<file path="src/rtl/mem_fill_verify.sv">
// mem_fill_verify
//   Fills a single-port synchronous RAM with a selectable pattern. It can then
//   read every word back and check it against the same pattern. This block owns
//   the RAM bus until done, and then hands the memory to the next stage.
//
// Ports
//   clk, reset_n            clock, asynchronous active-low reset
//   start                   run request; the block acts on its 0->1 edge only
//   mode, fill_value        pattern select and seed; latched when a run is accepted
//   verify_en               add a readback pass after the fill; latched when a run is accepted
//   mem_address/mem_data/mem_wren   RAM request (all registered)
//   mem_q                   RAM read data, valid READ_LAT cycles after mem_address
//   busy                    high through FILL, VERIFY and DRAIN
//   done                    one-cycle completion pulse
//   error/err_count/fail_addr  sticky mismatch flag, saturating count, first bad address
//
// Pattern for address a (fv = latched fill_value):
//   00: a   01: fv   10: ~a   11: fv + a   (all truncated/extended to DATA_W)
module mem_fill_verify #(
  parameter int ADDR_W   = 8,
  parameter int DATA_W   = 8,
  parameter int DEPTH    = 256,
  parameter int READ_LAT = 1,
  parameter int CNT_W    = 9
) (
  input  logic              clk,
  input  logic              reset_n,
  input  logic              start,
  input  logic [1:0]        mode,
  input  logic [DATA_W-1:0] fill_value,
  input  logic              verify_en,
  output logic [ADDR_W-1:0] mem_address,
  output logic [DATA_W-1:0] mem_data,
  output logic              mem_wren,
  input  logic [DATA_W-1:0] mem_q,
  output logic              busy,
  output logic              done,
  output logic              error,
  output logic [CNT_W-1:0]  err_count,
  output logic [ADDR_W-1:0] fail_addr
);

  typedef enum logic [2:0] {
    S_IDLE,
    S_FILL,
    S_VERIFY,
    S_DRAIN,
    S_DONE
  } state_e;

  // The end of a pass is detected by comparing against the terminal count.
  // This also works when DEPTH == 2**ADDR_W, because the counter never has to
  // reach DEPTH.
  localparam logic [ADDR_W-1:0] LAST_ADDR  = ADDR_W'(DEPTH - 1);
  localparam logic [1:0]        DRAIN_LAST = 2'(READ_LAT - 1);
  localparam logic [CNT_W-1:0]  CNT_MAX    = '1;

  function automatic logic [DATA_W-1:0] pattern(
    input logic [1:0]        m,
    input logic [DATA_W-1:0] fv,
    input logic [ADDR_W-1:0] a
  );
    logic [DATA_W-1:0] aw;
    aw = DATA_W'(a);
    case (m)
      2'b00:   pattern = aw;
      2'b01:   pattern = fv;
      2'b10:   pattern = ~aw;
      default: pattern = fv + aw;
    endcase
  endfunction

  state_e                          state_q, state_d;
  logic [ADDR_W-1:0]               addr_q, addr_d;
  logic [DATA_W-1:0]               data_q, data_d;
  logic                            wren_q, wren_d;
  logic                            busy_q, busy_d;
  logic                            done_q, done_d;
  logic                            error_q, error_d;
  logic [CNT_W-1:0]                cnt_q, cnt_d;
  logic [ADDR_W-1:0]               fail_q, fail_d;
  logic [1:0]                      mode_q, mode_d;
  logic [DATA_W-1:0]               fv_q, fv_d;
  logic                            ven_q, ven_d;
  logic                            start_q, start_d;
  logic [1:0]                      drain_q, drain_d;
  // Read-tracking pipeline. Stage k holds the read that was issued k cycles ago.
  // The last stage lines up with the returning mem_q.
  logic [READ_LAT:1]               vld_pipe_q, vld_pipe_d;
  logic [READ_LAT:1][ADDR_W-1:0]   apipe_q, apipe_d;

  logic [ADDR_W-1:0] addr_inc;
  logic [ADDR_W-1:0] cmp_addr;
  logic              mismatch;
  logic              accept;

  assign addr_inc = addr_q + ADDR_W'(1);
  assign cmp_addr = apipe_q[READ_LAT];
  assign mismatch = vld_pipe_q[READ_LAT] && (mem_q != pattern(mode_q, fv_q, cmp_addr));
  assign accept   = (state_q == S_IDLE) && start && !start_q;

  always_comb begin
    state_d = state_q;
    addr_d  = addr_q;
    data_d  = '0;
    wren_d  = 1'b0;
    error_d = error_q;
    cnt_d   = cnt_q;
    fail_d  = fail_q;
    mode_d  = mode_q;
    fv_d    = fv_q;
    ven_d   = ven_q;
    drain_d = drain_q;
    start_d = start;

    // While a read is being issued, addr_q is that read's address. Outside
    // VERIFY the pipeline shifts in bubbles.
    vld_pipe_d    = '0;
    apipe_d       = '0;
    vld_pipe_d[1] = (state_q == S_VERIFY);
    apipe_d[1]    = addr_q;
    for (int k = 2; k <= READ_LAT; k++) begin
      vld_pipe_d[k] = vld_pipe_q[k-1];
      apipe_d[k]    = apipe_q[k-1];
    end

    // Compare results go in before the state case. That way a clear on an
    // accepted start always wins; the pipeline is empty in IDLE anyway.
    if (mismatch) begin
      error_d = 1'b1;
      if (cnt_q != CNT_MAX) cnt_d = cnt_q + CNT_W'(1);
      if (!error_q) fail_d = cmp_addr;
    end

    case (state_q)
      S_IDLE: begin
        if (accept) begin
          mode_d  = mode;
          fv_d    = fill_value;
          ven_d   = verify_en;
          error_d = 1'b0;
          cnt_d   = '0;
          fail_d  = '0;
          state_d = S_FILL;
          addr_d  = '0;
          wren_d  = 1'b1;
          data_d  = pattern(mode, fill_value, '0);
        end
      end
      S_FILL: begin
        if (addr_q == LAST_ADDR) begin
          addr_d  = '0;
          state_d = ven_q ? S_VERIFY : S_DONE;
        end else begin
          addr_d = addr_inc;
          wren_d = 1'b1;
          data_d = pattern(mode_q, fv_q, addr_inc);
        end
      end
      S_VERIFY: begin
        if (addr_q == LAST_ADDR) begin
          addr_d  = '0;
          drain_d = '0;
          state_d = S_DRAIN;
        end else begin
          addr_d = addr_inc;
        end
      end
      S_DRAIN: begin
        if (drain_q == DRAIN_LAST) state_d = S_DONE;
        else                       drain_d = drain_q + 2'd1;
      end
      S_DONE:  state_d = S_IDLE;
      default: state_d = S_IDLE;
    endcase

    busy_d = (state_d == S_FILL) || (state_d == S_VERIFY) || (state_d == S_DRAIN);
    done_d = (state_d == S_DONE);
  end

  always_ff @(posedge clk or negedge reset_n) begin
    if (!reset_n) begin
      state_q    <= S_IDLE;
      addr_q     <= '0;
      data_q     <= '0;
      wren_q     <= 1'b0;
      busy_q     <= 1'b0;
      done_q     <= 1'b0;
      error_q    <= 1'b0;
      cnt_q      <= '0;
      fail_q     <= '0;
      mode_q     <= '0;
      fv_q       <= '0;
      ven_q      <= 1'b0;
      // Resetting to 1 means a start held high through reset is not seen as an edge.
      start_q    <= 1'b1;
      drain_q    <= '0;
      vld_pipe_q <= '0;
      apipe_q    <= '0;
    end else begin
      state_q    <= state_d;
      addr_q     <= addr_d;
      data_q     <= data_d;
      wren_q     <= wren_d;
      busy_q     <= busy_d;
      done_q     <= done_d;
      error_q    <= error_d;
      cnt_q      <= cnt_d;
      fail_q     <= fail_d;
      mode_q     <= mode_d;
      fv_q       <= fv_d;
      ven_q      <= ven_d;
      start_q    <= start_d;
      drain_q    <= drain_d;
      vld_pipe_q <= vld_pipe_d;
      apipe_q    <= apipe_d;
    end
  end

  assign mem_address = addr_q;
  assign mem_data    = data_q;
  assign mem_wren    = wren_q;
  assign busy        = busy_q;
  assign done        = done_q;
  assign error       = error_q;
  assign err_count   = cnt_q;
  assign fail_addr   = fail_q;

endmodule

</file>
<file path="config.mk">
export PLATFORM = asap7
export DESIGN_NAME = mem_fill_verify
export DESIGN_NICKNAME = d
export VERILOG_FILES = /design/src/rtl/mem_fill_verify.sv
export SDC_FILE = /design/constraint.sdc
export NUM_CORES = 1
export LEC_CHECK = 0
export BUFFER_PORTS_ARGS = -buffer_cell BUFx2_ASAP7_75t_R
export CORE_ASPECT_RATIO = 0.5
export CORE_MARGIN = 2.5
export CORE_UTILIZATION = 40
export CORNER = TC
export DETAILED_ROUTE_END_ITERATION = 8
export PLACE_DENSITY = 0.64
export SYNTH_ARGS = -nofsm -noshare
export SYNTH_HDL_FRONTEND = slang
export SYNTH_SLANG_ARGS = --single-unit
export TNS_END_PERCENT = 1
</file>
<file path="constraint.sdc">
# times in ps, capacitances in fF
create_clock -name clk -period 620 [get_ports clk]
set_input_delay 62 -clock clk [delete_from_list [all_inputs] [get_ports clk]]
set_output_delay 62 -clock clk [all_outputs]
set_load 10 [all_outputs]
</file>
# Yosys cells after proc, flatten, opt, wreduce, memory -nomap -nowiden
# Cells that the tools add are included.
[totals] output_inout_bits=37 inputBits=22 reg_bits=63 wordCells=87
[classes] eq_ne=16 addsub=5 n_reduce_logical=16 bitwise=2 mux=32
[ops] operator="8-bit 2-to-1 mux" count=8
[ops] operator="8-bit one-hot mux with 2 select lines" count=3
[ops] operator="8-bit one-hot mux with 3 select lines" count=2
[ops] operator="9-bit 2-to-1 mux" count=4
[ops] operator="8-bit adder" count=2
[ops] operator="8-bit NOT" count=2
[ops] operator="3-bit 2-to-1 mux" count=5
[ops] operator="3-bit by 2-bit == test with 1-bit output (second input constant)" count=4
[ops] operator="3-bit one-hot mux with 4 select lines" count=1
[ops] operator="9-bit by 1-bit adder with 9-bit output (second input constant)" count=1
[ops] operator="9-bit inequality test (second input constant)" count=1
[ops] operator="8-bit by 1-bit adder with 8-bit output (second input constant)" count=1
[ops] operator="8-bit == test (second input constant)" count=1
[ops] operator="8-bit inequality test" count=1
[ops] operator="3-bit by 1-bit == test with 1-bit output (second input constant)" count=2
[ops] operator="2-bit logical NOT" count=3
[ops] operator="1-bit 2-to-1 mux" count=5
[ops] operator="2-bit == test (second input constant)" count=2
[ops] operator="2-bit 2-to-1 mux" count=2
[ops] operator="2-bit inequality test (second input constant)" count=2
[ops] operator="2-bit one-hot mux with 2 select lines" count=1
[ops] operator="2-bit AND reduction" count=2
[ops] operator="2-bit nonzero test" count=2
[ops] operator="3-bit == test (second input constant)" count=1
[ops] operator="other kinds (10)" count=13

# Logic depth before layout (Yosys ltp)
# Gate-level depths: netlist of the first run.
[logic_depth] ltp_word=8 depth_mapped=15 depth_no_buf=14

# Worst setup path before layout of the first run
# OpenSTA, ideal clock, no wires.
[synth_path] path_kind="flip-flop to flip-flop" from="register addr_q[0], in the netlist mem_address[0]" to="register data_q[6], in the netlist mem_data[6]" path_buffers=1 t_required_ps=611.3 arrival_time_ps=477.2 synth_period_minus_slack_ps=485.9 setup_ps=8.7 setup_slack_ps=134.1 stages_incl_launch_ff=15 path_cell_list="DFFASRHQNx1 -> BUFx2 -> INVx1 -> AO21x1 -> AND2x2 -> FAx1 -> FAx1 -> INVx1 -> MAJx2 -> MAJx2 -> AND3x1 -> AO21x1 -> AO22x1 -> AO21x1 -> AO32x1"
[synth_between] elab_chain_cells=5 elab_cells_between_ends=7 cone_classes="2 x add/sub; 1 x eq/ne; 3 x mux; 1 x bitwise"
[synth_rtl] item="start, declared" line="74" rtl="logic [ADDR_W-1:0] addr_q, addr_d;"
[synth_rtl] item="start signal, assigned" line="202" rtl="addr_q <= addr_d;"
[synth_rtl] item="8-bit by 1-bit adder with 8-bit output" line="97" rtl="assign addr_inc = addr_q + ADDR_W'(1);"
[synth_rtl] item="8-bit adder / 8-bit NOT (equally long branches)" line="69, 68"
[synth_rtl] item="8-bit one-hot mux with 3 select lines" line="65" rtl="case (m)"
[synth_rtl] item="8-bit 2-to-1 mux *" line="151" rtl="if (addr_q == LAST_ADDR) begin"
[synth_rtl] item="8-bit one-hot mux with 2 select lines *" line="135" rtl="case (state_q)"
[synth_rtl] item="net data_d[6]" line="75" rtl="logic [DATA_W-1:0] data_q, data_d;"
[synth_rtl] item="end signal, assigned" line="203" rtl="data_q <= data_d;"
[synth_rtl] item="end, declared" line="75"
# The timed path passes the listed nets; every way through them passes the cells marked *.
# A chain may end at the register's enable or synchronous reset.

# Worst setup path after layout of the first run
[layout_path] from="register fv_q[1]" to="register fail_q[2], in the netlist fail_addr[2]"
[layout_between] elab_chain_cells=7
[layout_rtl] item="start, declared" line="83" rtl="logic [DATA_W-1:0] fv_q, fv_d;"
[layout_rtl] item="start signal, assigned" line="211" rtl="fv_q <= fv_d;"
[layout_rtl] item="8-bit adder" line="69" rtl="default: pattern = fv + aw;"
[layout_rtl] item="8-bit one-hot mux with 3 select lines *" line="65"
[layout_rtl] item="8-bit inequality test *" line="99" rtl="assign mismatch = vld_pipe_q[READ_LAT] && (mem_q != pattern(mode_q, fv_q, cmp_addr));"
[layout_rtl] item="1-bit logical AND *" line="99"
[layout_rtl] item="8-bit 2-to-1 mux *" line="129" rtl="if (mismatch) begin"
[layout_rtl] item="8-bit 2-to-1 mux" line="137" rtl="if (accept) begin"
[layout_rtl] item="8-bit 2-to-1 mux *" line="135"
[layout_rtl] item="net fail_d[2]" line="81" rtl="logic [ADDR_W-1:0] fail_q, fail_d;"
[layout_rtl] item="end signal, assigned" line="209" rtl="fail_q <= fail_d;"
[layout_rtl] item="end, declared" line="81"
# Marks and branches as above.

==> results of run 1 <==
## through the flow
stage          utilization [%]  area (um2)  hold WS (ps)  setup slack [ps]  cells
4_1_cts                  47.14       73.89         11.49             78.61    675
6_report                 47.14       73.89         9.081             79.62    675
5_1_grt                  47.14       73.89         11.69             59.09    675
3_3_place_gp             45.99       72.10         60.99             87.19    659
2_1_floorplan                -       69.01         35.33             134.1    566
3_5_place_dp             45.99       72.10         60.82             81.61    659
## cells in the mapped netlist (5+ instances only)
master       instances
AO21x1              69
INVx1               69
DFFASRHQNx1         62
AND3x1              27
NOR2x1              27
NAND2x1             20
OA211x2             20
AND2x2              19
BUFx2               18
OR3x1               15
OAI21x1             12
OR2x2               11
AO22x1              10
OA21x2              10
XNOR2x2             10
AO32x1               9
AOI21x1              9
MAJx2                8
OR4x1                8
AOI211x1             7
BUFx3                7
AND4x1               5
BUFx6f               5
NAND3x1              5
## how the worst min path moves through the flow
stage | end | slack (ps) | cells past startpoint
after global placement | apipe_q[3] | 61 | 1
after global routing | ven_q | 12 | 1
after detailed placement | apipe_q[3] | 61 | 1
final | ven_q | 9 | 1
after floorplan | start_q | 35 | 0
after CTS | ven_q | 11 | 1
## metal layers
| metal | up-vias | share of wire [%] | global-route usage [%] | wire length, um |
|---|---|---|---|---|
| M3 | 270 | 43 | 9.696 | 658 |
| M6 | 0 | 0 | 0 | 0 |
| M1 | 1886 | - | - | - |
| M4 | 53 | 8.8 | 2.014 | 133 |
| M2 | 2787 | 44 | 13.96 | 659 |
| M7 | - | 0 | 0 | 0 |
| M5 | 0 | 4.1 | 1.611 | 62 |
## critical path, cell delays in order, from the launching register on
cell	delay, ps
DFFASRHQNx1	76
INVx1	38
FAx1	82
OA211x2	37
AO21x1	24
XNOR2x2	26
OR4x1	38
AO221x1	31
OR5x1	45
BUFx3	40
NAND2x1	46
OA211x2	37
## registers in the layout, summed over array words and instances, names as in the netlist
register	cells
apipe_q	8
busy	1
done	1
drain_q	2
err_count	9
error	1
fail_addr	8
fv_q	8
mem_address	8
mem_data	8
mem_wren	1
mode_q	2
start_q	1
state_q	2
ven_q	1
vld_pipe_q	1
## cells by family after synthesis
family,Yosys count,synth area share [%]
compound gates,162,27.25
simple gates,147,20.86
buf+inv,107,10.13
flops,62,35.43
xor+xnor,14,3.451
fa+ha+maj,12,2.813
other cells,1,0.06593
## power groups by stage
stage / Combinational [mW] / Clock [mW] / Sequential, mW
final: 0.357 / 0.0937 / 0.177
after detailed placement: 0.357 / 0 / 0.179
after floorplan: 0.349 / 0 / 0.151
after global routing: 0.376 / 0.0986 / 0.179
after CTS: 0.359 / 0.0948 / 0.176
after global placement: 0.356 / 0 / 0.179
## layout make-up
cell class              instances  area share, %
clock buffers                  11          1.756
multi-input cells             335          48.82
well taps                      64          2.526
tie cells                      62          3.670
flip-flops and latches         62          31.81
repair buffers                 64          6.433
clock inverters                 5         0.6709
inverters                      72          4.321
==> flow_summary.yaml, run 1 <==
pwr:
  internal-power_uw: 321.2
  ir_drop_uv: 1758
  p_sw_uw: 306.2
  sequentialPowerShare_pct: 28.1
  cellLeakagePower_nw: 53.58
  switching_share_pct: 48.80
  combPwrFrac_pct: 56.9
  power_uw: 627.4
  clock_power_share_pct: 14.9
  power.density_nw_per_um2: 8491
clocking:
  cts_resized: 0
  cts.sinks: 62
  clk_pin_slew_ps: 24
  cts_hold_repair.buffers: 0
  root_buffer: "BUFx4"
  cts_tree: "done"
  worstSkewPairLatency_ps: 64
  clock_path_buffers: 2
  h-tree-depth: 3
  cts_buffers: 9
  post-cts-setup-buffers: 0
worst_setup_path:
  crit_path_end_kind: "register"
  worstPathMaxFanout: 25
  reg2reg_depth: 11
  critical_path_required_ps: 666
  crit-reg2reg-launch: "fv_q[1]"
  r2r-end: "fail_addr[2]"
  cp.arrival_ps: 586
  crit_end: "fail_addr[2]"
  crit_type: "register to register"
  setup.worst_path.start: "fv_q[1]"
  r2r_setup_slack_ps: 80
  cp-start-kind: "register"
flow_run:
  drv_cap: 0
route:
  vias: 4996
  first_iter_violations: 152
  drtPass1Iterations: 4
  via_per_inst: 7.401
  wl_per_cell_um: 2.241
  drtAntennaViolNets: 0
  routed_wirelength_um: 1513
  post-route-drc-count: 0
floorplan:
  dieArea_um2: 327.4
  row_count: 32
  die_w_um: 23.21
  start_util_pct: 42.32
  core-area_um2: 156.8
  io_pins: 59
  die_h_um: 14.11
synthesis:
  yosysTopAreaCellShare_pct: 35.43
  synthCells: 505
  avgSynthCellArea_um2: 0.1314
  synth_top_cell_by_area: "DFFASRHQNx1"
  synth-main-ff-cell: "DFFASRHQNx1"
  synthDistinctLibCells: 42
  synthTopCellsByArea: "DFFASRHQNx1 (35%), AO21x1 (9.1%), INVx1 (4.5%)"
  syn_area_um2: 66.34
  ys_seq_elements: 62
  yosys_warnings: 1
  yosysSeqAreaShare_pct: 35.43
  synth_async_sr_flop_share_pct: 100.0
placement:
  dp_hpwl_um: 1168
  port_buffers: 58
  gp_congestion: 0.5413
run_status:
  status: "completed"
sta:
  max-slew-margin-rel_pct: 46.38
  fin_crit_ps: 540.4
  maxSlewViolCount: 0
  finalCritPeriodShare_pct: 87.16
  max_slew.worst_pin.slew_ps: 171.6
  setup_tns_ps: 0
  clock.fmax_ghz: 1.851
  setup_viol: 0
  finClkSkew_ps: 4.111
  finalHoldViolCount: 0
  rsz0062_at_grt: "false"
grt:
  grt_pass1_vias: 4403
  grt_max_degree: 38
  grt_pass1_wl_um: 2360
  gr-usage-all-layers_pct: 5.581
  grt-ovfl-total: 0
finish:
  drive_gt1_share_pct: 27.33
  syn_to_final_growth_pct: 11.38
  regArea_um2: 23.50
  fillerInstances: 879
  multi_input_area_um2: 36.07
  fin_nets: 632
  antenna_cells: 0
  final_cell_mix: "INVx1 (69), AO21x1 (69), DFFASRHQNx1 (62), TIEHIx1 (62), BUFx2 (58)"
worst_hold_path:
  hold_class: "input pin to asynchronous set/reset pin"
Note: power is estimated with default switching activity, not from simulation.
==> inputs of run 2 (changes only) <==
Settings changed: BUFFER_PORTS_ARGS -buffer_cell BUFx2_ASAP7_75t_R to -buffer_cell BUFx4_ASAP7_75t_R, SKIP_CTS_REPAIR_TIMING from default to 1.
==> flow_summary.yaml, run 2 (same netlist as run 1, synthesis figures left out) <==
clocking:
  cts.sinks: 62
  worstSkewPairLatency_ps: 63
  clock_path_buffers: 2
  clk_pin_slew_ps: 21
  root_buffer: "BUFx4"
  cts_buffers: 9
  h-tree-depth: 3
  cts_tree: "done"
placement:
  port_buffers: 58
  place_ws_ps: 81.10
  place_inst: 657
  dp_hpwl_um: 1141
  gp_congestion: 0.5384
route:
  drtPass1Iterations: 4
  wl_per_cell_um: 2.251
  routed_wirelength_um: 1513
  vias: 5043
  via_per_inst: 7.504
  first_iter_violations: 150
  post-route-drc-count: 0
  drtAntennaViolNets: 0
finish:
  final_util_pct: 48.00
  antenna_cells: 0
  fillerInstances: 861
  fin_nets: 630
  syn_to_final_growth_pct: 13.43
  final_cell_mix: "INVx1 (69), AO21x1 (69), BUFx4 (67)"
  drive_gt1_share_pct: 26.97
  fin_cells: 672
  largest_register_ffs: 9
sta:
  finClkSkew_ps: 4.218
  max-slew-margin-rel_pct: 44.92
  rsz0062_at_grt: "false"
  maxSlewViolCount: 0
  fin_crit_ps: 541.0
  setup_viol: 0
  finalHoldViolCount: 0
  finalCritPeriodShare_pct: 87.26
  clock.fmax_ghz: 1.848
  worst_slack_ps: 79.00
  max_slew.worst_pin.slew_ps: 176.2
  setup_tns_ps: 0
floorplan:
  dieArea_um2: 327.4
  io_pins: 59
  core-area_um2: 156.8
  die_h_um: 14.11
  row_count: 32
  die_w_um: 23.21
  start_util_pct: 42.32
worst_setup_path:
  crit_path_end_kind: "register"
  worstPathMaxFanout: 25
  cp.arrival_ps: 585
  cp-start-kind: "register"
  critical_path_required_ps: 664
  crit_type: "register to register"
grt:
  grt_pass1_wl_um: 2343
  grt-ovfl-total: 0
  grt_max_degree: 63
  grt_pass1_vias: 4350
  gr-usage-all-layers_pct: 5.598
pwr:
  cellLeakagePower_nw: 57.12
  power.density_nw_per_um2: 8353
  ir_drop_uv: 1897
worst_hold_path:
  hold_class: "input pin to register"
flow_run:
  drv_cap: 0
run_status:
  status: "completed"
## run 2: critical path, stage by stage (launching register included)
cell	delay [ps]
DFFASRHQNx1	75
INVx1	38
FAx1	85
OA211x2	37
AO21x1	24
XNOR2x2	26
OR4x1	38
AO221x1	31
OR5x1	46
BUFx3	41
NAND2x1	45
OA211x2	37
## run 2: where the power goes
| part | total [mW] | switching [mW] | internal [mW] | leakage, nW |
|---|---|---|---|---|
| Clock | 0.0850 | 0.0446 | 0.0403 | 1.88 |
| Combinational | 0.369 | 0.209 | 0.160 | 45.5 |
| Sequential | 0.175 | 0.0460 | 0.129 | 9.75 |
| Total | 0.629 | 0.300 | 0.329 | 57.1 |
## run 2: area by class of cell
cell class                      instances  area, um2  area share, %
Sequential cell                        62      23.50          31.23
Clock inverter                          3     0.2333         0.3100
Tap cell                               64      1.866          2.480
Tie cell                               62      2.712          3.604
Multi-Input combinational cell        335      36.07          47.94
Inverter                               72      3.193          4.243
Clock buffer                           12      1.341          1.783
Timing Repair Buffer                   62      6.328          8.409
## run 2: per-stage QoR
step                      instance area (um2)  power [mW]  hold slack (ps)
final                                   75.25      0.6286            16.87
after global routing                    75.25      0.6540            13.61
after CTS                               75.25      0.6308            14.83
after detailed placement                73.67      0.5462            60.56
after global placement                  73.67      0.5446            60.71
after floorplan                         69.01      0.4993            35.33
## run 2: final timing paths
kind	start	end	slack, ps	cells past startpoint
max in group asynchronous	reset_n	start_q	524	1
min in group asynchronous	reset_n	ven_q	21	1
worst max register to register	fv_q[1]	fail_addr[0]	79	11
worst min-delay path	start	start_q	17	1
worst max-delay path	fv_q[1]	fail_addr[0]	79	11
worst min register to register	mem_address[3]	apipe_q[3]	60	1
## run 2: layer usage
| layer | vias up | track usage [%] | share of wire (%) | wire [um] |
|---|---|---|---|---|
| M1 | 1880 | - | - | - |
| M2 | 2838 | 13.93 | 44 | 661 |
| M3 | 272 | 9.761 | 44 | 661 |
| M4 | 53 | 2.026 | 8.8 | 133 |
| M5 | 0 | 1.636 | 3.8 | 57 |
| M6 | 0 | 0 | 0 | 0 |
| M7 | - | 0 | 0 | 0 |
==> inputs of run 3 (changes only) <==
Settings changed: CELL_PAD_IN_SITES_DETAIL_PLACEMENT from default to 1, CELL_PAD_IN_SITES_GLOBAL_PLACEMENT from default to 1, PLACE_DENSITY 0.64 to 0.76.
==> flow_summary.yaml, run 3 (same netlist as run 1, synthesis figures left out) <==
sta:
  setup_viol: 0
  fin_crit_ps: 541.0
  setup_tns_ps: 0
  rsz0062_at_grt: "false"
  finalCritPeriodShare_pct: 87.26
  max_slew.worst_pin.slew_ps: 180.3
  maxSlewViolCount: 0
  max-slew-margin-rel_pct: 43.65
  clock.fmax_ghz: 1.848
  finClkSkew_ps: 4.664
  finalHoldViolCount: 0
  worst_slack_ps: 78.99
finish:
  final_cell_mix: "INVx1 (69), AO21x1 (69), BUFx4 (67)"
  fillerInstances: 1054
  largest_register_ffs: 9
  fin_nets: 631
  drive_gt1_share_pct: 27.09
  antenna_cells: 0
  syn_to_final_growth_pct: 13.82
  fin_cells: 673
pwr:
  power.density_nw_per_um2: 8482
  sequentialPowerShare_pct: 27.3
  switching_share_pct: 47.12
  ir_drop_uv: 1815
  cellLeakagePower_nw: 57.52
  internal-power_uw: 338.6
  clock_power_share_pct: 15.0
  p_sw_uw: 301.8
  combPwrFrac_pct: 57.8
clocking:
  cts_tree: "done"
  cts_buffers: 9
  root_buffer: "BUFx4"
  worstSkewPairLatency_ps: 64
  clk_pin_slew_ps: 23
  clock_path_buffers: 2
  cts.sinks: 62
  h-tree-depth: 3
floorplan:
  start_util_pct: 42.32
  io_pins: 59
  die_h_um: 14.11
  core-area_um2: 156.8
  dieArea_um2: 327.4
  die_w_um: 23.21
  row_count: 32
route:
  post-route-drc-count: 0
  wl_per_cell_um: 2.391
  routed_wirelength_um: 1609
  route.m3.wl_um: 727
  m4_length_um: 150
  drtAntennaViolNets: 0
  first_iter_violations: 105
  wl_m2_um: 685
  top_layer: "M5"
  via_per_inst: 7.513
  drtPass1Iterations: 4
  vias: 5056
flow_run:
  drv_cap: 0
worst_setup_path:
  cp_common_cell: "OA211x2"
  worstPathMaxFanout: 25
  crit_type: "register to register"
  crit_path_end_kind: "register"
  cp.arrival_ps: 586
  slowest_stage: "FAx1"
  slowest_delay_ps: 84
  cp-start-kind: "register"
  worstPathCellList: "INVx1 > FAx1 > OA211x2 > AO21x1 > XNOR2x2 > OR4x1 > AO221x1 > OR5x1 > BUFx3 > NAND2x1 > OA211x2"
  critical_path_required_ps: 665
worst_hold_path:
  hold_class: "input pin to register"
placement:
  gp_congestion: 0.5502
  dp_hpwl_um: 1220
  place_inst: 658
  port_buffers: 58
  place_ws_ps: 77.33
run_status:
  status: "completed"
grt:
  grt_max_degree: 63
  grt_pass1_vias: 4677
  gr-usage-all-layers_pct: 5.987
  grt-ovfl-total: 0
  grt_pass1_wl_um: 2512
==> run 3: power groups by stage <==
stage	clock network, mW	registers [mW]	logic (mW)
global placement	0	0.176	0.369
detailed placement	0	0.177	0.371
CTS	0.0969	0.174	0.372
global route	0.102	0.178	0.388
finish	0.0958	0.175	0.370
floorplan	0	0.151	0.349
==> run 3: layout make-up <==
| type | instances | area, um2 | area share, % |
|---|---|---|---|
| multi-input cells | 335 | 36.07 | 47.77 |
| flip-flops and latches | 62 | 23.50 | 31.13 |
| clock buffers | 13 | 1.648 | 2.182 |
| clock inverters | 2 | 0.1604 | 0.2124 |
| tie cells | 62 | 2.712 | 3.591 |
| well taps | 64 | 1.866 | 2.472 |
| repair buffers | 63 | 6.357 | 8.419 |
| inverters | 72 | 3.193 | 4.229 |
==> run 3: stage by stage <==
step	util [%]	total power, mW	hold slack, ps	area [um2]
4_1_cts	48.17	0.6435	14.94	75.51
5_1_grt	48.17	0.6673	12.51	75.51
6_report	48.17	0.6404	16.43	75.51
3_3_place_gp	47.01	0.5448	60.89	73.70
3_5_place_dp	47.01	0.5487	61.19	73.70
2_1_floorplan	-	0.4993	35.33	69.01
==> run 3: metal layers <==
layer,vias up,GRT usage (%)
M7,-,0
M6,0,0
M5,0,1.299
M4,49,2.275
M3,257,11.09
M2,2868,14.45
M1,1882,-
==> run 3: critical path: cells and delay by family (launching register included) <==
kind,cells,cell delay (ps)
buf+inv,2,79
flops,1,74
compound gates,4,129
simple gates,3,129
fa+ha+maj,1,84
xor+xnor,1,26
==> run 3: worst paths after layout <==
check,start,end,slack [ps],cells after the start
hold reg to reg,mem_address[3],apipe_q[3],58,1
max in group asynchronous,reset_n,start_q,527,1
setup / recovery,fv_q[1],fail_addr[0],79,11
min in group asynchronous,reset_n,mem_wren,21,1
setup reg to reg,fv_q[1],fail_addr[0],79,11
hold / removal,start,start_q,16,1
